This run uses the ASAP7 PDK with modified .lib files. The gates' delay, capacitance and power values were changed, so the results differ from those of the original ASAP7. The other PDK files (.lef, .gds, wire RC) are unchanged.

File: src/rtl/mod113_w80_digit_decoder_if.sv
// mod113_w80_digit_decoder_if: residue-in / digit-out valid-ready stream pair
interface mod113_w80_digit_decoder_if #(
  parameter int RES_W = 7,
  parameter int DIG_W = 6
);
  logic             in_valid;
  logic             in_ready;
  logic [RES_W-1:0] in_res;
  logic             out_valid;
  logic             out_ready;
  logic [DIG_W-1:0] out_digit;
  logic             out_err;
  modport master (
    output in_valid, in_res, out_ready,
    input  in_ready, out_valid, out_digit, out_err
  );
  modport slave (
    input  in_valid, in_res, out_ready,
    output in_ready, out_valid, out_digit, out_err
  );
endinterface

File: src/rtl/mod113_w80_digit_decoder.sv
// mod113_w80_digit_decoder: recovers d from r = (d*80) mod 113 via bit-serial d = (r*89) mod 113
module mod113_w80_digit_decoder #(
  parameter int MODULUS    = 113,
  parameter int INV_WEIGHT = 89,
  parameter int RES_W      = 7,
  parameter int DIG_W      = 6
) (
  input logic clk,
  input logic rst_n,
  mod113_w80_digit_decoder_if.slave bus
);
  localparam int CW = $clog2(RES_W);
  localparam int TW = RES_W + 2;
  typedef enum logic [1:0] {IDLE, CALC, DONE} state_t;
  state_t state, state_nx;
  logic [RES_W-1:0] r, acc;
  logic [CW-1:0] cnt;
  logic range_err, err, red_err;
  logic [DIG_W-1:0] digit;
  logic [TW-1:0] t, t1, red;
  // Horner step: 2*acc + bit*inverse stays below 3*MODULUS, so two conditional subtracts suffice
  always_comb begin
    t = TW'({acc, 1'b0}) + (r[cnt] ? TW'(INV_WEIGHT) : '0);
    t1 = t >= TW'(MODULUS) ? t - TW'(MODULUS) : t;
    red = t1 >= TW'(MODULUS) ? t1 - TW'(MODULUS) : t1;
    red_err = range_err | (red >= TW'(2 ** DIG_W));
  end
  always_ff @(posedge clk or negedge rst_n)
    if (!rst_n) state <= IDLE;
    else state <= state_nx;
  always_comb begin
    state_nx = state == IDLE ? (bus.in_valid ? CALC : IDLE) :
               state == CALC ? (cnt == '0 ? DONE : CALC) :
               (bus.out_ready ? IDLE : DONE);
  end
  always_comb begin
    bus.in_ready = state == IDLE;
    bus.out_valid = state == DONE;
    bus.out_digit = digit;
    bus.out_err = err;
  end
  always_ff @(posedge clk or negedge rst_n)
    if (!rst_n) begin
      r <= '0;
      acc <= '0;
      cnt <= '0;
      range_err <= 1'b0;
      err <= 1'b0;
      digit <= '0;
    end else if (state == IDLE && bus.in_valid) begin
      r <= bus.in_res;
      acc <= '0;
      cnt <= CW'(RES_W - 1);
      range_err <= TW'(bus.in_res) >= TW'(MODULUS);
    end else if (state == CALC) begin
      acc <= red[RES_W-1:0];
      cnt <= cnt - 1'b1;
      if (cnt == '0) begin
        err <= red_err;
        digit <= red_err ? '0 : red[DIG_W-1:0];
      end
    end
endmodule

File: src/flat_wrapper.sv
// flat-port wrapper written by rule: the top's interface ports become plain ports
module mod113_w80_digit_decoder_flat 
#(
  parameter int MODULUS    = 113,
  parameter int INV_WEIGHT = 89,
  parameter int RES_W      = 7,
  parameter int DIG_W      = 6
)
  (clk, rst_n, bus_in_valid, bus_in_res, bus_out_ready, bus_in_ready, bus_out_valid, bus_out_digit, bus_out_err);
  mod113_w80_digit_decoder_if #(.RES_W(RES_W), .DIG_W(DIG_W)) bus_i ();
  input logic clk;
  input logic rst_n;
  input wire logic [$bits(bus_i.in_valid)-1:0] bus_in_valid;
  input wire logic [$bits(bus_i.in_res)-1:0] bus_in_res;
  input wire logic [$bits(bus_i.out_ready)-1:0] bus_out_ready;
  output wire logic [$bits(bus_i.in_ready)-1:0] bus_in_ready;
  output wire logic [$bits(bus_i.out_valid)-1:0] bus_out_valid;
  output wire logic [$bits(bus_i.out_digit)-1:0] bus_out_digit;
  output wire logic [$bits(bus_i.out_err)-1:0] bus_out_err;
  assign bus_i.in_valid = bus_in_valid;
  assign bus_i.in_res = bus_in_res;
  assign bus_i.out_ready = bus_out_ready;
  assign bus_in_ready = bus_i.in_ready;
  assign bus_out_valid = bus_i.out_valid;
  assign bus_out_digit = bus_i.out_digit;
  assign bus_out_err = bus_i.out_err;
  mod113_w80_digit_decoder #(.MODULUS(MODULUS), .INV_WEIGHT(INV_WEIGHT), .RES_W(RES_W), .DIG_W(DIG_W)) u_core (.clk(clk), .rst_n(rst_n), .bus(bus_i));
endmodule
File: config.mk
export PLATFORM = asap7
export DESIGN_NAME = mod113_w80_digit_decoder_flat
export DESIGN_NICKNAME = d
export VERILOG_FILES = /design/src/rtl/mod113_w80_digit_decoder_if.sv /design/src/rtl/mod113_w80_digit_decoder.sv /design/src/flat_wrapper.sv
export SDC_FILE = /design/constraint.sdc
export NUM_CORES = 1
export LEC_CHECK = 0
export BUFFER_PORTS_ARGS = -buffer_cell BUFx2_ASAP7_75t_R
export CORE_UTILIZATION = 60
export CORNER = TC
export DETAILED_ROUTE_END_ITERATION = 6
export PLACE_DENSITY_LB_ADDON = 0.15
export SLEW_MARGIN = 15
export SYNTH_ARGS = -nofsm -noshare
export SYNTH_HDL_FRONTEND = slang
export SYNTH_SLANG_ARGS = --single-unit
export TC_NLDM_LIB_FILES = /design/modified/asap7sc7p5t_AO_RVT_TT_nldm_211120.lib /design/modified/asap7sc7p5t_INVBUF_RVT_TT_nldm_220122.lib /design/modified/asap7sc7p5t_OA_RVT_TT_nldm_211120.lib /design/modified/asap7sc7p5t_SIMPLE_RVT_TT_nldm_211120.lib /design/modified/asap7sc7p5t_SEQ_RVT_TT_nldm_220123.lib
File: constraint.sdc
# times in ps, capacitances in fF
create_clock -name clk -period 1428 [get_ports clk]
set_clock_uncertainty 5 [all_clocks]
set_input_delay 142.8 -clock clk [delete_from_list [all_inputs] [get_ports clk]]
set_output_delay 142.8 -clock clk [all_outputs]
set_load 0.5 [all_outputs]
File: asap7_excerpts/config.mk
# Excerpt of asap7/config.mk
# A value set with ?= is a default, which the design's own settings replace.
export DONT_USE_CELLS          = *x1p*_ASAP7* *xp*_ASAP7*
export DONT_USE_CELLS          += SDF* ICG*
export IO_PLACER_H             ?= M4
export IO_PLACER_V             ?= M5
export MIN_ROUTING_LAYER       ?= M2
export MIN_CLK_ROUTING_LAYER   ?= M4
export MAX_ROUTING_LAYER       ?= M7
File: asap7_excerpts/tech.lef
# Excerpt of asap7/lef/asap7_tech_1x_201209.lef
LAYER M2
  TYPE ROUTING ;
  DIRECTION HORIZONTAL ;
  WIDTH 0.018 ;
  PITCH 0.045 0.036 ;
END M2
LAYER M3
  TYPE ROUTING ;
  DIRECTION VERTICAL ;
  PITCH 0.036 ;
  WIDTH 0.018 ;
END M3
LAYER M4
  TYPE ROUTING ;
  DIRECTION HORIZONTAL ;
  PITCH 0.048 ;
  WIDTH 0.024 ;
END M4
LAYER M5
  TYPE ROUTING ;
  DIRECTION VERTICAL ;
  PITCH 0.048 ;
  WIDTH 0.024 ;
END M5
LAYER M6
  TYPE ROUTING ;
  DIRECTION HORIZONTAL ;
  PITCH 0.064 ;
  WIDTH 0.032 ;
END M6
LAYER M7
  TYPE ROUTING ;
  DIRECTION VERTICAL ;
  PITCH 0.064 ;
  WIDTH 0.032 ;
  TYPE ROUTING ;
  DIRECTION VERTICAL ;
END M7
# Excerpt of asap7/lef/asap7sc7p5t_28_R_1x_220121a.lef
SITE asap7sc7p5t
  CLASS CORE ;
  SIZE 0.054 BY 0.270 ;
END asap7sc7p5t
File: asap7_excerpts/setRC.tcl
# Excerpt of asap7/setRC.tcl
# Resistance in kohm and capacitance in fF, per um of wire. Final timing uses extracted values instead.
set_layer_rc -layer M2 -resistance 4.62311E-02 -capacitance 1.84542E-01
set_layer_rc -layer M3 -resistance 3.63251E-02 -capacitance 1.53955E-01
set_layer_rc -layer M4 -resistance 2.03083E-02 -capacitance 1.89434E-01
set_layer_rc -layer M5 -resistance 1.93005E-02 -capacitance 1.71593E-01
set_layer_rc -layer M6 -resistance 1.18619E-02 -capacitance 1.76146E-01
set_layer_rc -layer M7 -resistance 1.25311E-02 -capacitance 1.47030E-01
set_wire_rc -signal -resistance 3.23151E-02 -capacitance 1.73323E-01
set_wire_rc -clock -resistance 5.13971E-02 -capacitance 1.44549E-01
File: asap7_excerpts/modified/cells.lib
/* Modified .lib (not the original ASAP7 values) */
/* Excerpt of the modified library that the flow read. Cells: for some kinds of gate, the type with
   the most total area after synthesis of the first run. Some cells of the worst setup path after
   synthesis of the first run are included. Delay tables are given for some arcs of that path, cut
   to the rows and columns near its slews and loads. Of an arc's conditions, only those that set its
   delay on the path are kept. The other tables are samples, cut to their first index points. All
   files have the units and conditions of the first. Everything else is left out. */
/* /design/modified/asap7sc7p5t_AO_RVT_TT_nldm_211120.lib (modified) */
library (asap7sc7p5t_AO_RVT_TT_nldm_211120) {
  delay_model : table_lookup;
  capacitive_load_unit (1,ff);
  leakage_power_unit : "1pW";
  time_unit : "1ps";
  voltage_unit : "1V";
  nom_voltage : 0.7;
  lu_table_template (delay_template_7x7_x1) {
    variable_1 : input_net_transition;
    variable_2 : total_output_net_capacitance;
  }
  power_lut_template (power_template_7x7_x1) {
    variable_1 : input_transition_time;
    variable_2 : total_output_net_capacitance;
  }
  cell (AO21x1_ASAP7_75t_R) {
    area : 0.08748;
    leakage_power () {
      value : 124.973;
    }
    pin (Y) {
      direction : output;
      function : "(A1 * A2) + (B)";
      internal_power () {
        related_pin : "B";
        when : "(!A1 * !A2)";
        rise_power (power_template_7x7_x1) {
          index_1 ("5, 10");
          index_2 ("0.72, 1.44, 2.88");
          values ( \
            "0.101072, 0.105126, 0.108445", \
            "0.096912, 0.100737, 0.104178" \
          );
        }
      }
    }
    pin (A1) {
      direction : input;
      capacitance : 0.500422;
    }
    pin (A2) {
      direction : input;
      capacitance : 0.513018;
    }
    pin (B) {
      direction : input;
      capacitance : 0.513663;
    }
  }
  cell (AOI221x1_ASAP7_75t_R) {
    area : 0.20412;
    pin (Y) {
      direction : output;
      function : "(!A1 * !B1 * !C) + (!A1 * !B2 * !C) + (!A2 * !B1 * !C) + (!A2 * !B2 * !C)";
      timing () {
        related_pin : "B1";
        timing_sense : negative_unate;
        timing_type : combinational;
        when : "(A1 * !A2 * B2 * !C)";
        cell_rise (delay_template_7x7_x1) {
          index_1 ("5, 10");
          index_2 ("2.88, 5.76");
          values ( \
            "24.2244, 39.8907", \
            "25.518, 41.1924" \
          );
        }
      }
    }
    pin (A1) {
      direction : input;
      capacitance : 0.794049;
    }
    pin (A2) {
      direction : input;
      capacitance : 0.751916;
    }
    pin (B1) {
      direction : input;
      capacitance : 0.793764;
    }
    pin (B2) {
      direction : input;
      capacitance : 0.756995;
    }
    pin (C) {
      direction : input;
      capacitance : 0.782329;
    }
  }
}
/* /design/modified/asap7sc7p5t_INVBUF_RVT_TT_nldm_220122.lib (modified) */
library (asap7sc7p5t_INVBUF_RVT_TT_nldm_211120) {
  lu_table_template (delay_template_7x7_x1) {
    variable_1 : input_net_transition;
    variable_2 : total_output_net_capacitance;
  }
  cell (BUFx2_ASAP7_75t_R) {
    area : 0.0729;
    leakage_power () {
      value : 100.955;
    }
    pin (Y) {
      direction : output;
      function : "A";
    }
    pin (A) {
      direction : input;
      capacitance : 0.45948;
    }
  }
  cell (BUFx6f_ASAP7_75t_R) {
    area : 0.1458;
    pin (Y) {
      direction : output;
      function : "A";
      timing () {
        related_pin : "A";
        timing_sense : positive_unate;
        timing_type : combinational;
        cell_fall (delay_template_7x7_x1) {
          index_1 ("5, 10, 20");
          index_2 ("2.88, 5.76");
          values ( \
            "16.0144, 18.2853", \
            "17.8627, 20.1356", \
            "21.473, 23.7137" \
          );
        }
      }
    }
    pin (A) {
      direction : input;
      capacitance : 1.03447;
    }
  }
  cell (INVx1_ASAP7_75t_R) {
    area : 0.04374;
    leakage_power () {
      value : 65.9949;
    }
    pin (Y) {
      direction : output;
      function : "!A";
    }
    pin (A) {
      direction : input;
      capacitance : 0.619928;
    }
  }
  cell (INVx3_ASAP7_75t_R) {
    area : 0.0729;
    pin (Y) {
      direction : output;
      function : "!A";
      timing () {
        related_pin : "A";
        timing_sense : negative_unate;
        timing_type : combinational;
        cell_fall (delay_template_7x7_x1) {
          index_1 ("10, 20, 40");
          index_2 ("1.44, 2.88");
          values ( \
            "6.30201, 8.17872", \
            "8.21835, 10.768", \
            "10.6836, 14.2317" \
          );
        }
      }
    }
    pin (A) {
      direction : input;
      capacitance : 1.76686;
    }
  }
}
/* /design/modified/asap7sc7p5t_OA_RVT_TT_nldm_211120.lib (modified) */
library (asap7sc7p5t_OA_RVT_TT_nldm_211120) {
  lu_table_template (delay_template_7x7_x1) {
    variable_1 : input_net_transition;
    variable_2 : total_output_net_capacitance;
  }
  cell (OA211x2_ASAP7_75t_R) {
    area : 0.11664;
    pin (Y) {
      direction : output;
      function : "(A1 * B * C) + (A2 * B * C)";
      timing () {
        related_pin : "C";
        timing_sense : positive_unate;
        timing_type : combinational;
        when : "(A1 * A2 * B)";
        cell_fall (delay_template_7x7_x1) {
          index_1 ("5, 10, 20");
          index_2 ("1.44, 2.88, 5.76");
          values ( \
            "42.5567, 47.2198, 54.6431", \
            "44.4451, 49.1354, 56.5415", \
            "48.4196, 53.1048, 60.4765" \
          );
        }
      }
    }
    pin (A1) {
      direction : input;
      capacitance : 0.453926;
    }
    pin (A2) {
      direction : input;
      capacitance : 0.480724;
    }
    pin (B) {
      direction : input;
      capacitance : 0.366245;
    }
    pin (C) {
      direction : input;
      capacitance : 0.376142;
    }
  }
  cell (OAI21x1_ASAP7_75t_R) {
    area : 0.11664;
    leakage_power () {
      value : 91.0553;
    }
    pin (Y) {
      direction : output;
      function : "(!A1 * !A2) + (!B)";
    }
    pin (A1) {
      direction : input;
      capacitance : 1.03453;
    }
    pin (A2) {
      direction : input;
      capacitance : 0.885822;
    }
    pin (B) {
      direction : input;
      capacitance : 1.16314;
    }
  }
}
/* /design/modified/asap7sc7p5t_SIMPLE_RVT_TT_nldm_211120.lib (modified) */
library (asap7sc7p5t_SIMPLE_RVT_TT_nldm_211120) {
  lu_table_template (delay_template_7x7_x1) {
    variable_1 : input_net_transition;
    variable_2 : total_output_net_capacitance;
  }
  power_lut_template (power_template_7x7_x1) {
    variable_1 : input_transition_time;
    variable_2 : total_output_net_capacitance;
  }
  cell (AND2x2_ASAP7_75t_R) {
    area : 0.08748;
    leakage_power () {
      value : 94.3652;
    }
    pin (Y) {
      direction : output;
      function : "(A * B)";
      timing () {
        related_pin : "A";
        timing_sense : positive_unate;
        timing_type : combinational;
        cell_rise (delay_template_7x7_x1) {
          index_1 ("5, 10, 20");
          index_2 ("1.44, 2.88, 5.76");
          values ( \
            "24.527, 29.0497, 36.9076", \
            "26.0559, 30.565, 38.4531", \
            "28.9697, 33.4711, 41.3391" \
          );
        }
      }
    }
    pin (A) {
      direction : input;
      capacitance : 0.507492;
    }
    pin (B) {
      direction : input;
      capacitance : 0.552638;
    }
  }
  cell (MAJx2_ASAP7_75t_R) {
    area : 0.13122;
    leakage_power () {
      value : 131.749;
    }
    pin (Y) {
      direction : output;
      function : "(A * B) + (A * C) + (B * C)";
      timing () {
        related_pin : "A";
        timing_sense : positive_unate;
        timing_type : combinational;
        cell_rise (delay_template_7x7_x1) {
          index_1 ("5, 10, 20");
          index_2 ("1.44, 2.88");
          values ( \
            "27.0401, 31.8382", \
            "28.8807, 33.6693", \
            "32.9169, 37.6868" \
          );
        }
      }
    }
    pin (A) {
      direction : input;
      capacitance : 0.490047;
    }
    pin (B) {
      direction : input;
      capacitance : 0.924722;
    }
    pin (C) {
      direction : input;
      capacitance : 0.786388;
    }
  }
  cell (NAND2x1_ASAP7_75t_R) {
    area : 0.08748;
    leakage_power () {
      value : 92.1479;
    }
    pin (Y) {
      direction : output;
      function : "(!A) + (!B)";
      timing () {
        related_pin : "A";
        timing_sense : negative_unate;
        timing_type : combinational;
        cell_rise (delay_template_7x7_x1) {
          index_1 ("5, 10, 20");
          index_2 ("0.72, 1.44, 2.88");
          values ( \
            "8.71676, 11.2067, 16.0632", \
            "10.1577, 12.7294, 17.5696", \
            "13.2306, 15.7538, 20.654" \
          );
        }
      }
    }
    pin (A) {
      direction : input;
      capacitance : 0.732735;
    }
    pin (B) {
      direction : input;
      capacitance : 0.732845;
    }
  }
  cell (NOR2x1_ASAP7_75t_R) {
    area : 0.08748;
    leakage_power () {
      value : 99.296;
    }
    pin (Y) {
      direction : output;
      function : "(!A * !B)";
      timing () {
        related_pin : "A";
        timing_sense : negative_unate;
        timing_type : combinational;
        cell_rise (delay_template_7x7_x1) {
          index_1 ("5, 10");
          index_2 ("0.72, 1.44");
          values ( \
            "11.5852, 15.0874", \
            "13.4621, 16.9919" \
          );
        }
      }
    }
    pin (A) {
      direction : input;
      capacitance : 0.89121;
    }
    pin (B) {
      direction : input;
      capacitance : 0.90529;
    }
  }
  cell (OR3x1_ASAP7_75t_R) {
    area : 0.08748;
    leakage_power () {
      value : 97.7986;
    }
    pin (Y) {
      direction : output;
      function : "(A) + (B) + (C)";
      internal_power () {
        related_pin : "C";
        rise_power (power_template_7x7_x1) {
          index_1 ("5, 10, 20");
          index_2 ("0.72, 1.44, 2.88");
          values ( \
            "0.138136, 0.143915, 0.148902", \
            "0.133043, 0.138715, 0.144606", \
            "0.127741, 0.132177, 0.137024" \
          );
        }
      }
    }
    pin (A) {
      direction : input;
      capacitance : 0.419971;
    }
    pin (B) {
      direction : input;
      capacitance : 0.392674;
    }
    pin (C) {
      direction : input;
      capacitance : 0.392877;
    }
  }
  cell (OR4x1_ASAP7_75t_R) {
    area : 0.10206;
    pin (Y) {
      direction : output;
      function : "(A) + (B) + (C) + (D)";
      timing () {
        related_pin : "C";
        timing_sense : positive_unate;
        timing_type : combinational;
        cell_fall (delay_template_7x7_x1) {
          index_1 ("20, 40, 80");
          index_2 ("0.72, 1.44");
          values ( \
            "39.8246, 43.9922", \
            "43.76, 47.9143", \
            "49.8828, 54.2226" \
          );
        }
      }
    }
    pin (A) {
      direction : input;
      capacitance : 0.423284;
    }
    pin (B) {
      direction : input;
      capacitance : 0.391817;
    }
    pin (C) {
      direction : input;
      capacitance : 0.388922;
    }
    pin (D) {
      direction : input;
      capacitance : 0.402735;
    }
  }
  cell (TIEHIx1_ASAP7_75t_R) {
    area : 0.04374;
    leakage_power () {
      value : 0.561173;
    }
    pin (H) {
      direction : output;
      function : "1";
    }
  }
  cell (XNOR2x2_ASAP7_75t_R) {
    area : 0.16038;
    leakage_power () {
      value : 158.48;
    }
    pin (Y) {
      direction : output;
      function : "(A * B) + (!A * !B)";
      timing () {
        related_pin : "B";
        timing_sense : negative_unate;
        timing_type : combinational;
        when : "!A";
        cell_fall (delay_template_7x7_x1) {
          index_1 ("5, 10, 20, 40");
          index_2 ("1.44, 2.88");
          values ( \
            "44.0271, 48.7411", \
            "45.9409, 50.6113", \
            "49.3273, 54.0291", \
            "54.3887, 59.0843" \
          );
        }
      }
    }
    pin (A) {
      direction : input;
      capacitance : 0.924022;
    }
    pin (B) {
      direction : input;
      capacitance : 0.893331;
    }
  }
}
/* /design/modified/asap7sc7p5t_SEQ_RVT_TT_nldm_220123.lib (modified) */
library (asap7sc7p5t_SEQ_RVT_TT_nldm_220123) {
  lu_table_template (delay_template_7x7) {
    variable_1 : input_net_transition;
    variable_2 : total_output_net_capacitance;
  }
  power_lut_template (passive_power_template_7x1) {
    variable_1 : input_transition_time;
  }
  cell (DFFASRHQNx1_ASAP7_75t_R) {
    area : 0.37908;
    leakage_power () {
      value : 178.904;
    }
    pin (QN) {
      direction : output;
      function : "IQN";
      timing () {
        related_pin : "CLK";
        timing_sense : non_unate;
        timing_type : rising_edge;
        cell_rise (delay_template_7x7) {
          index_1 ("5, 10");
          index_2 ("0.72, 1.44, 2.88");
          values ( \
            "43.0802, 47.437, 54.6013", \
            "44.529, 48.8843, 56.0535" \
          );
        }
      }
    }
    pin (CLK) {
      direction : input;
      capacitance : 0.384206;
      internal_power () {
        when : "(!D * !RESETN * !SETN * !QN)";
        rise_power (passive_power_template_7x1) {
          index_1 ("5, 10");
          values ( \
            "0.291045, 0.287878" \
          );
        }
      }
    }
    pin (D) {
      direction : input;
      capacitance : 0.466194;
    }
    pin (RESETN) {
      direction : input;
      capacitance : 0.614026;
    }
    pin (SETN) {
      direction : input;
      capacitance : 0.895944;
    }
    ff (IQN,IQNN) {
      clear : "!SETN";
      clocked_on : "CLK";
      next_state : "!D";
      preset : "!RESETN";
    }
  }
}
(results with the modified .lib)
# The excerpt's cells in the synthesized netlist of the first run
# synth_cells_by_type
cell_type	n	area_um2
DFFASRHQNx1	27	10.235
AO21x1	21	1.837
OR3x1	19	1.662
OAI21x1	11	1.283
NAND2x1	13	1.137
NOR2x1	12	1.050
INVx1	23	1.006
XNOR2x2	5	0.802
AND2x2	9	0.787
BUFx2	8	0.583
BUFx6f	4	0.583
AOI221x1	2	0.408
OA211x2	3	0.350
OR4x1	3	0.306
MAJx2	1	0.131
INVx3	1	0.073
TIEHIx1	1	0.044
other types (19)	47	6.269
all cells	210	28.548

# Cell delays on the worst setup path before layout of the first run
# No wires, ideal clock.
# synth_path_start
path_type	register -> register
launch_clock_arrival_ps	0.0
# synth_path_arcs
cell_type	pins	edges	input_slew_ps	fanout	load_fF	arc_delay_ps
DFFASRHQNx1	CLK -> QN	rise -> rise	0.0	1	1.03	43.5
BUFx6f	A -> Y	rise -> rise	18.7	8	5.81	22.0
INVx3	A -> Y	rise -> fall	13.1	2	1.29	6.7
OA211x2	C -> Y	fall -> fall	6.5	1	0.39	39.7
OR3x1	B -> Y	fall -> fall	13.8	1	1.03	31.7
BUFx6f	A -> Y	fall -> fall	14.4	8	5.39	21.4
AO21x2	A2 -> Y	fall -> fall	11.0	4	2.89	27.0
OA221x2	A2 -> Y	fall -> fall	15.2	1	0.51	42.2
AO21x1	B -> Y	fall -> fall	12.2	1	0.79	21.5
AOI221x1	B1 -> Y	fall -> rise	9.8	7	4.16	32.4
AOI211x1	B -> Y	rise -> fall	59.9	3	3.53	32.8
OR4x1	C -> Y	fall -> fall	57.1	1	1.08	48.5
AOI22x1	A2 -> Y	fall -> rise	17.6	1	0.89	15.0
XNOR2x2	B -> Y	rise -> fall	19.9	2	1.80	50.5
OAI22x1	B1 -> Y	fall -> rise	17.1	1	0.47	16.5
# synth_path_end
t_arrival_ps	451.4
t_required_ps	1400.5
slack_ps	949.1

(results with the modified .lib)
==> results of run 1 <==
Yosys cell counts, types with 4 or more instances:
cell type,n
AND2x2,9
OAI22x1,7
XNOR2x2,5
OA21x2,7
NAND2x1,13
AO21x1,21
DFFASRHQNx1,27
AND3x1,7
BUFx6f,4
OAI21x1,11
OR3x1,19
INVx1,23
BUFx2,8
NOR2x1,12
critical path, stage by stage, from the launching register on:
cell and delay, ps:
DFFASRHQNx1 79, OA211x2 59, OR3x1 51, NAND2x2 34, OA21x2 43, AND4x1 42
AOI221x1 34, OAI22x1 47, NOR3x2 43, OA21x2 36, OA22x2 34, OAI22x1 17
logic make-up (layout without fill, tap and decap cells):
family	after synthesis	count (layout)	synth area share [%]
simple gates	72	72	24.0
other cells	1	27	0.153
xor+xnor	7	7	4.03
fa+ha+maj	1	1	0.460
buf+inv	37	47	8.17
compound gates	65	65	27.3
flops	27	27	35.9
sequential cells by signal, indices dropped and copies added, names as in the netlist:
name	count
u_core.range_err	1
u_core.bus.out_digit	6
u_core.r	7
u_core.acc	7
u_core.bus.out_err	1
u_core.state	2
u_core.cnt	3
layer usage:
metal / part of all wire, % / track usage (%) / vias to the layer above
M1: - / - / 766
M2: 41 / 20.3 / 1120
M3: 48 / 15.2 / 114
M4: 8.7 / 1.96 / 16
M5: 1.8 / 1.88 / 0
M6: 0 / 0 / 0
M7: 0 / 0 / -
cell usage in the layout (no fill, tap or decap):
| master | count |
|---|---|
| AND2x2 | 9 |
| AND3x1 | 7 |
| AND4x1 | 3 |
| AO21x1 | 21 |
| AO21x2 | 1 |
| AO221x1 | 2 |
| AO33x2 | 1 |
| AOI211x1 | 1 |
| AOI21x1 | 3 |
| AOI221x1 | 2 |
| AOI22x1 | 2 |
| BUFx2 | 23 |
| DFFASRHQNx1 | 27 |
| INVx1 | 23 |
| INVx3 | 1 |
| MAJx2 | 1 |
| NAND2x1 | 13 |
| NAND2x2 | 1 |
| NAND3x2 | 1 |
| NOR2x1 | 12 |
| NOR3x2 | 1 |
| OA211x2 | 3 |
| OA21x2 | 7 |
| OA221x2 | 2 |
| OA22x2 | 1 |
| OA31x2 | 1 |
| OAI21x1 | 11 |
| OAI22x1 | 7 |
| OR2x2 | 3 |
| OR3x1 | 19 |
| OR4x1 | 3 |
| TIEHIx1 | 27 |
| XNOR2x1 | 2 |
| XNOR2x2 | 5 |
worst max-delay path by stage:
stage,startpoint,end,slack (ps),cells after the start
after floorplan,u_core.cnt[1]$_DFFE_PN0P_,u_core.bus.out_digit[3]$_DFFE_PN0P_,949,14
after global placement,u_core.cnt[1]$_DFFE_PN0P_,u_core.acc[4]$_DFFE_PN0P_,899,11
after detailed placement,u_core.cnt[0]$_DFFE_PN0P_,u_core.acc[4]$_DFFE_PN0P_,895,11
after CTS,u_core.cnt[0]$_DFFE_PN0P_,u_core.bus.out_digit[4]$_DFFE_PN0P_,885,11
after global routing,u_core.cnt[0]$_DFFE_PN0P_,u_core.bus.out_digit[4]$_DFFE_PN0P_,859,11
final,u_core.cnt[1]$_DFFE_PN0P_,u_core.bus.out_digit[2]$_DFFE_PN0P_,881,11
metrics by stage:
stage	setup slack (ps)	util (%)	std cells	cell area, sq um
final	881	68.2	296	31.6
after global routing	859	68.2	296	31.6
after CTS	885	68.2	296	31.6
after detailed placement	895	67.6	292	31.3
after global placement	899	67.6	292	31.3
after floorplan	949	-	236	29.7
cell type report:
class / count / area, sq um
Clock buffer: 4 / 0.292
Multi-Input combinational cell: 145 / 15.9
Sequential cell: 27 / 10.2
Inverter: 24 / 1.08
Fill cell: 275 / 14.7
Timing Repair Buffer: 19 / 1.39
Tap cell: 50 / 1.46
Tie cell: 27 / 1.18
==> run metrics, run 1 <==
CTS tree=built; CP arrival=~570 ps; WHS Endpoint=u_core.bus.out_digit[1]$_DFFE_PN0P_; Antenna diodes=0; Reg2Reg Setup Slack=a little under 900 ps; crit share post-route=a little under two fifths; total number of vias=2016; 1st-iter DRT viols=45; final hold vios=0; Startpoint Class=register; Port-buffer cells=19; ys flop type=DFFASRHQNx1; GRT Total Usage=8.07%; CTS buffer count=3; vias in the first global route=around 1700; Final setup viols=0; hold slack=around 44 ps; Netlist cell types=36; Starting Density=about three fifths; RR Endpoint=u_core.bus.out_digit[2]$_DFFE_PN0P_; share of the synthesized area in the top cell type=about 36%; M3 WL post-DR=between 200 and 250 um; Hold-fix buffers, CTS=0; M2 Routed Length=between 200 and 250 um; Mapped Avg Cell Area=0.136 sq um; Relative slew margins=between 20 and 30%; first-pass GRT wire length=around 830 um; Max Buffers Root-to-Sink=2; share of cells above drive strength 1=about a quarter; Worst Hold Class=reg -> reg; Syn Inst Count=210; Setup CP Type=reg -> reg; DPL Wire Length=between 300 and 400 um; Area growth syn-to-layout=10.6%; biggest area consumer among synthesized cells=DFFASRHQNx1; fin. max-slew vios=0; R2R cell count=11; RSZ-0062 raised after global routing=false; Die W=just under 9 um; TritonRoute pass-1 iters=3; Die Span Y=8.90 um; Synth area leaders=DFFASRHQNx1 (36%), AO21x1 (6.4%), OR3x1 (5.8%); post-synthesis register bit count=27; hold_sp=u_core.bus.out_digit[1]$_DFFE_PN0P_; io pins=20; crit path max fanout=13; DIE AREA=just under 80 sq um; Via density=about 6.8; # clock sinks=27; CTS root buffer=BUFx2; Critical R2R Launch=u_core.cnt[1]$_DFFE_PN0P_; status=finished, final reports clean; post-CTS sizing=0; Routed WL=~490 um; post-synthesis sequential area ratio=35.9%; Post-Synthesis Cell Area=between 20 and 30 sq um; # H-tree levels=1; max-cap violations=0; row count=25; critical path endpoint category=register; Tmin final=about 550 ps; nets@finish=258; M4 Wirelength=about 43 um; ys async rst share=100%; antenna-violating nets left=0; Core ar.=between 40 and 50 sq um; global placement routability congestion=roughly 0.55; routed length per instance=1.67 um; largest net degree at the start of global routing=28; CP required=around 1500 ps; Overflow after GRT=0; # DRC=0; Setup Fix Bufs, Post-CTS=0; Skew-Pair Late Insertion Delay=roughly 50 ps; Yosys Warn Count=1; slew of the pin with the lowest slew margin=between 200 and 250 ps; setup TNS=0 ps; WHS Path Cells=1; Fmax=between 1500 and 2000 MHz; Clock transition at path regs=a little over 40 ps
Power of run 1 is not shown: default switching activity piles up to over one toggle a cycle in this logic, so the estimate is an artifact.
==> run 2: changes to the inputs <==
==> constraint.sdc (replaced) <==
# times in ps, capacitances in fF
create_clock -name clk -period 560 [get_ports clk]
set_clock_uncertainty 5 [all_clocks]
set_input_delay 56 -clock clk [delete_from_list [all_inputs] [get_ports clk]]
set_output_delay 56 -clock clk [all_outputs]
set_load 0.5 [all_outputs]
(results with the modified .lib)
==> run 2 against run 1 <==
Cell count is 3.0% higher. Design area rose by 2.4%. Die area unchanged. Setup slack worse by 850 ps. First-iteration DRC count is the same. Wire length up 1.6%. Non-clock buffer count grew 9. Sequential share of layout area down 0.77 points. Utilization rose by 1.7 points. Largest cell class unchanged.
==> run metrics, run 2 (synthesis results as in run 1) <==
status=finished, final reports clean; Tmin final=531 ps (-16.8 ps); total number of vias=2071 (+2.7%); Reg2Reg Setup Slack=29 ps (-851 ps); post-CTS sizing=0 (unchanged); placed cells=292 (unchanged); Core ar.=46.3 sq um (unchanged); # clock sinks=27 (unchanged); RR Endpoint=u_core.bus.out_digit[4]$_DFFE_PN0P_; fin. max-slew vios=0 (unchanged); max-cap violations=0 (unchanged); total stage count of the critical path=11 (unchanged); setup TNS=0 ps (unchanged); buffers and inverters on the worst path=0 (unchanged); nets@finish=267 (+3.5%); 1st-iter DRT viols=45 (unchanged); Skew-Pair Late Insertion Delay=49 ps (about the same); final hold vios=0 (unchanged); R2R cell count=11 (unchanged); Die W=8.90 um (unchanged); crit share post-route=94.7% (+56 points); slowest stage delay, CP=75 ps (-3 ps); Critical R2R Launch=u_core.cnt[1]$_DFFE_PN0P_; Final setup viols=0 (unchanged); Setup crit start=u_core.cnt[1]$_DFFE_PN0P_; Startpoint Class=register; CP arrival=557 ps (-17 ps); TritonRoute pass-1 iters=2 (-1); CP delay by family, top=compound AO/OA/AOI/OAI gates; slew of the pin with the lowest slew margin=218 ps (-7.63 ps); DIE AREA=79.2 sq um (unchanged); worst path cell trace=OA211x2 > OR3x1 > NAND2x2 > OA21x2 > AND4x1 > AOI221x1 > AOI211x1 > OA31x2 > AOI221x1 > XNOR2x1 > OAI22x1; CP required=586 ps (-868 ps); CTS tree=built; CTS root buffer=BUFx2; Via density=6.79 (-0.30%); Fmax=1880 MHz (+3.2%); CTS buffer count=3 (unchanged); Routed WL=501 um (+1.6%); Die Span Y=8.90 um (unchanged); vias in the first global route=1740 (+2.7%); final-layout fill cell count=279 (+1.5%); cell repeated most along the worst path=AOI221x1; M3 WL post-DR=242 um (+2.1%); DPL Wire Length=365 um (+0.14%); M4 Wirelength=57 um (+33%); footprint of the multi-input gates=15.9 sq um (unchanged); RSZ-0062 raised after global routing=false; row count=25 (unchanged); # DRC=0 (unchanged); Relative slew margins=31.8% (+2.4 points); Area growth syn-to-layout=13.3%; Slowest-stage cell, CP=DFFASRHQNx1; Starting Density=61.7% (unchanged); placed cell areas=31.3 sq um (unchanged); Max Buffers Root-to-Sink=2 (unchanged); Overflow after GRT=0 (unchanged); Final Non-Filler Cells=305 (+3.0%); Clock transition at path regs=42 ps (about the same); critical path endpoint category=register; first-pass GRT wire length=811 um (-1.7%); Setup CP Type=reg -> reg; Port-buffer cells=19 (unchanged); fin util=69.9% (+1.7 points); Reg area=10.2 sq um (unchanged); global placement routability congestion=0.545 (about the same); GRT Total Usage=7.96% (-0.11 points); routed length per instance=1.64 um (-1.4%); Antenna diodes=0 (unchanged); io pins=20 (unchanged); most frequent cells in the layout=DFFASRHQNx1 (27), TIEHIx1 (27), BUFx2 (24); Worst Hold Class=in -> async; share of cells above drive strength 1=27.5% (+2.7 points); largest net degree at the start of global routing=28 (unchanged); antenna-violating nets left=0 (unchanged); Design Area, Final=32.3 sq um (+2.4%); crit path max fanout=8 (-5); # H-tree levels=1 (unchanged); M2 Routed Length=192 um (-5.0%)
## run 2: worst max-delay path by stage
stage / endpoint / slack (ps)
6_report: u_core.bus.out_digit[4]$_DFFE_PN0P_ / 29
5_1_grt: u_core.bus.out_digit[4]$_DFFE_PN0P_ / 12
4_1_cts: u_core.bus.out_digit[4]$_DFFE_PN0P_ / 18
3_5_place_dp: u_core.acc[4]$_DFFE_PN0P_ / 26
3_3_place_gp: u_core.acc[4]$_DFFE_PN0P_ / 31
2_1_floorplan: u_core.bus.out_digit[3]$_DFFE_PN0P_ / 81
## run 2: timing repair
| action | 4_1_cts | 5_1_grt |
|---|---|---|
| hold buffers | 0 | 0 |
| setup buffers | 0 | 9 |
| setup endpoints to repair | 0 | 4 |
## run 2: final cells by class
cell class / instances / share of cell area, %
timing repair buffer: 28 / 6.67
clock buffer: 4 / 0.902
inverter: 24 / 3.34
multi-input combinational: 145 / 49.3
sequential: 27 / 31.7
tie: 27 / 3.65
tap: 50 / 4.51
## run 2: metal layers
metal	global-route usage (%)	share of wire [%]	up-vias
M1	-	-	785
M2	20.1	38	1136
M3	15.0	48	138
M4	2.22	11	12
M5	1.61	1.8	0
M6	0	0	0
M7	0	0	-
## run 2: through the flow
stage | hold WS (ps) | setup slack, ps
3_3_place_gp | 45.7 | 30.9
2_1_floorplan | 33.2 | 81.1
4_1_cts | 17.2 | 17.5
6_report | 15.5 | 29.4
5_1_grt | 14.3 | 11.7
3_5_place_dp | 45.2 | 26.0
## run 2: worst reg2reg max path: cells and delay by family (launching register included)
family | cells | stage delay, ps
flip-flops | 1 | 75
AND/OR/NAND/NOR | 3 | 122
AO/OA/AOI/OAI | 7 | 271
XOR/XNOR | 1 | 41
Power of run 2 is left out for the same reason.
==> run 3: changes to the inputs <==
--- a/config.mk
+++ b/config.mk
@@ -6,7 +6,7 @@
 export NUM_CORES = 1
 export LEC_CHECK = 0
 export BUFFER_PORTS_ARGS = -buffer_cell BUFx2_ASAP7_75t_R
-export CORE_UTILIZATION = 60
+export CORE_UTILIZATION = 30
 export CORNER = TC
 export DETAILED_ROUTE_END_ITERATION = 6
 export PLACE_DENSITY_LB_ADDON = 0.15
(results with the modified .lib)
==> run 3 against run 2 <==
Die area rose by 75%. Design area rose by 2.0%. Wire length rose by 13%. Count of clock-buffer cells in the layout fell by 1. Critical path type unchanged.
==> run metrics, run 3 (synthesis results as in run 1) <==
antenna-violating nets left=0 (unchanged); Hold-fix buffers, CTS=0 (unchanged); Port-buffer cells=19 (unchanged); Relative slew margins=28.1% (-3.8 points); worst path cell trace=OA211x2 > OR3x1 > NAND2x2 > OA21x2 > AND4x1 > AOI221x1 > BUFx3 > AND3x1 > AO221x1 > OR3x1 > NAND3x2 > OA21x2; Via density=6.27 (-7.6%); Area growth syn-to-layout=15.6%; Tmin final=537 ps (+5.96 ps); setup TNS=0 ps (unchanged); Core ar.=91.9 sq um (+98%); Setup CP Type=reg -> reg; max-cap violations=0 (unchanged); Setup WS pre-CTS=15.6 ps (-10.4 ps); nets@finish=268 (+0.37%); Max Buffers Root-to-Sink=2 (unchanged); final hold vios=0 (unchanged); row count=35 (+40%); fin. max-slew vios=0 (unchanged); Overflow after GRT=0 (unchanged); critical path endpoint category=register; total stage count of the critical path=12 (+1); Antenna diodes=0 (unchanged); M4 Wirelength=36 um (-37%); most frequent cells in the layout=DFFASRHQNx1 (27), TIEHIx1 (27), INVx1 (23), BUFx2 (23), AO21x1 (21); Reg2Reg Setup Slack=23 ps (-6 ps); CTS root buffer=BUFx2; GRT Total Usage=5.11% (-2.9 points); share of cells above drive strength 1=27.7% (+0.28 points); Skew-Pair Late Insertion Delay=51 ps (+2 ps); CP delay by family, top=simple AND/OR/NAND/NOR gates; final-layout fill cell count=471 (+69%); Critical R2R Launch=u_core.cnt[1]$_DFFE_PN0P_; R2R cell count=12 (+1); global placement routability congestion=0.566 (+3.8%); crit share post-route=95.8% (+1.1 points); PnR worst setup slack=23.4 ps (-5.96 ps); Fmax=1860 MHz (-1.1%); status=finished, final reports clean; Clock transition at path regs=43 ps (+2 ps); # clock sinks=27 (unchanged); # DRC=0 (unchanged); slowest stage delay, CP=76 ps (about the same); routed length per instance=1.74 um (+5.9%); Die W=11.8 um (+32%); first-pass GRT wire length=913 um (+13%); buffers and inverters on the worst path=1 (+1); 1st-iter DRT viols=45 (unchanged); CP required=591 ps (+5 ps); slew of the pin with the lowest slew margin=230 ps (+12.0 ps); Startpoint Class=register; Routed WL=567 um (+13%); DIE AREA=138 sq um (+75%); vias in the first global route=1839 (+5.7%); total number of vias=2045 (-1.3%); Worst Hold Class=in -> async; CP arrival=567 ps (+10 ps); DPL Wire Length=407 um (+12%); TritonRoute pass-1 iters=4 (+2); M2 Routed Length=254 um (+32%); Die Span Y=11.8 um (+32%); Final setup viols=0 (unchanged); CTS tree=built; RSZ-0062 raised after global routing=false; # H-tree levels=1 (unchanged); Starting Density=31.1% (-31 points); Slowest-stage cell, CP=DFFASRHQNx1; io pins=20 (unchanged); M3 WL post-DR=260 um (+7.4%); crit path max fanout=8 (unchanged); Setup Fix Bufs, Post-CTS=0 (unchanged); CTS buffer count=3 (unchanged); RR Endpoint=u_core.bus.out_err$_DFFE_PN0P_; largest net degree at the start of global routing=28 (unchanged); post-CTS sizing=0 (unchanged)
==> run 3: final cells by class <==
| class | instances | area (sq um) | share of cell area (%) |
|---|---|---|---|
| multi-input combinational | 145 | 15.9 | 48.3 |
| sequential | 27 | 10.2 | 31.0 |
| timing repair buffer | 29 | 2.25 | 6.81 |
| tap | 70 | 2.04 | 6.19 |
| tie | 27 | 1.18 | 3.58 |
| inverter | 24 | 1.08 | 3.27 |
| clock buffer | 3 | 0.219 | 0.663 |
| clock inverter | 1 | 0.0583 | 0.177 |
==> run 3: per-stage QoR <==
step                util, %  hold WS [ps]  std cells  instance area, sq um
global placement       34.7          45.5        312                  31.9
finish                 35.9          12.9        326                  33.0
floorplan                 -          33.2        236                  29.7
detailed placement     34.7          45.4        312                  31.9
global route           35.9          11.6        326                  33.0
CTS                    35.0          13.6        316                  32.1
==> run 3: worst reg2reg max path, stage delays in order, from the launching register on <==
cell and delay (ps):
DFFASRHQNx1 76, OA211x2 58, OR3x1 51, NAND2x2 28, OA21x2 40, AND4x1 43, AOI221x1 31, BUFx3 35
AND3x1 20, AO221x1 28, OR3x1 40, NAND3x2 30, OA21x2 36
==> run 3: worst max-delay path by stage <==
| stage | from | to |
|---|---|---|
| after floorplan | u_core.cnt[1]$_DFFE_PN0P_ | u_core.bus.out_digit[3]$_DFFE_PN0P_ |
| after global placement | u_core.cnt[1]$_DFFE_PN0P_ | u_core.acc[4]$_DFFE_PN0P_ |
| after detailed placement | u_core.cnt[0]$_DFFE_PN0P_ | u_core.bus.out_digit[4]$_DFFE_PN0P_ |
| after CTS | u_core.cnt[0]$_DFFE_PN0P_ | u_core.bus.out_digit[4]$_DFFE_PN0P_ |
| after global routing | u_core.cnt[0]$_DFFE_PN0P_ | u_core.bus.out_digit[4]$_DFFE_PN0P_ |
| final | u_core.cnt[1]$_DFFE_PN0P_ | u_core.bus.out_err$_DFFE_PN0P_ |
==> run 3: metal layers <==
metal  part of all wire, %  GRT usage, %  vias to the layer above
M4                     6.3         0.818                       16
M3                      46          9.18                       89
M5                     2.8          1.57                        0
M7                       0             0                        -
M6                       0             0                        0
M2                      45          13.5                     1154
M1                       -             -                      786
Power of run 3 is left out for the same reason.
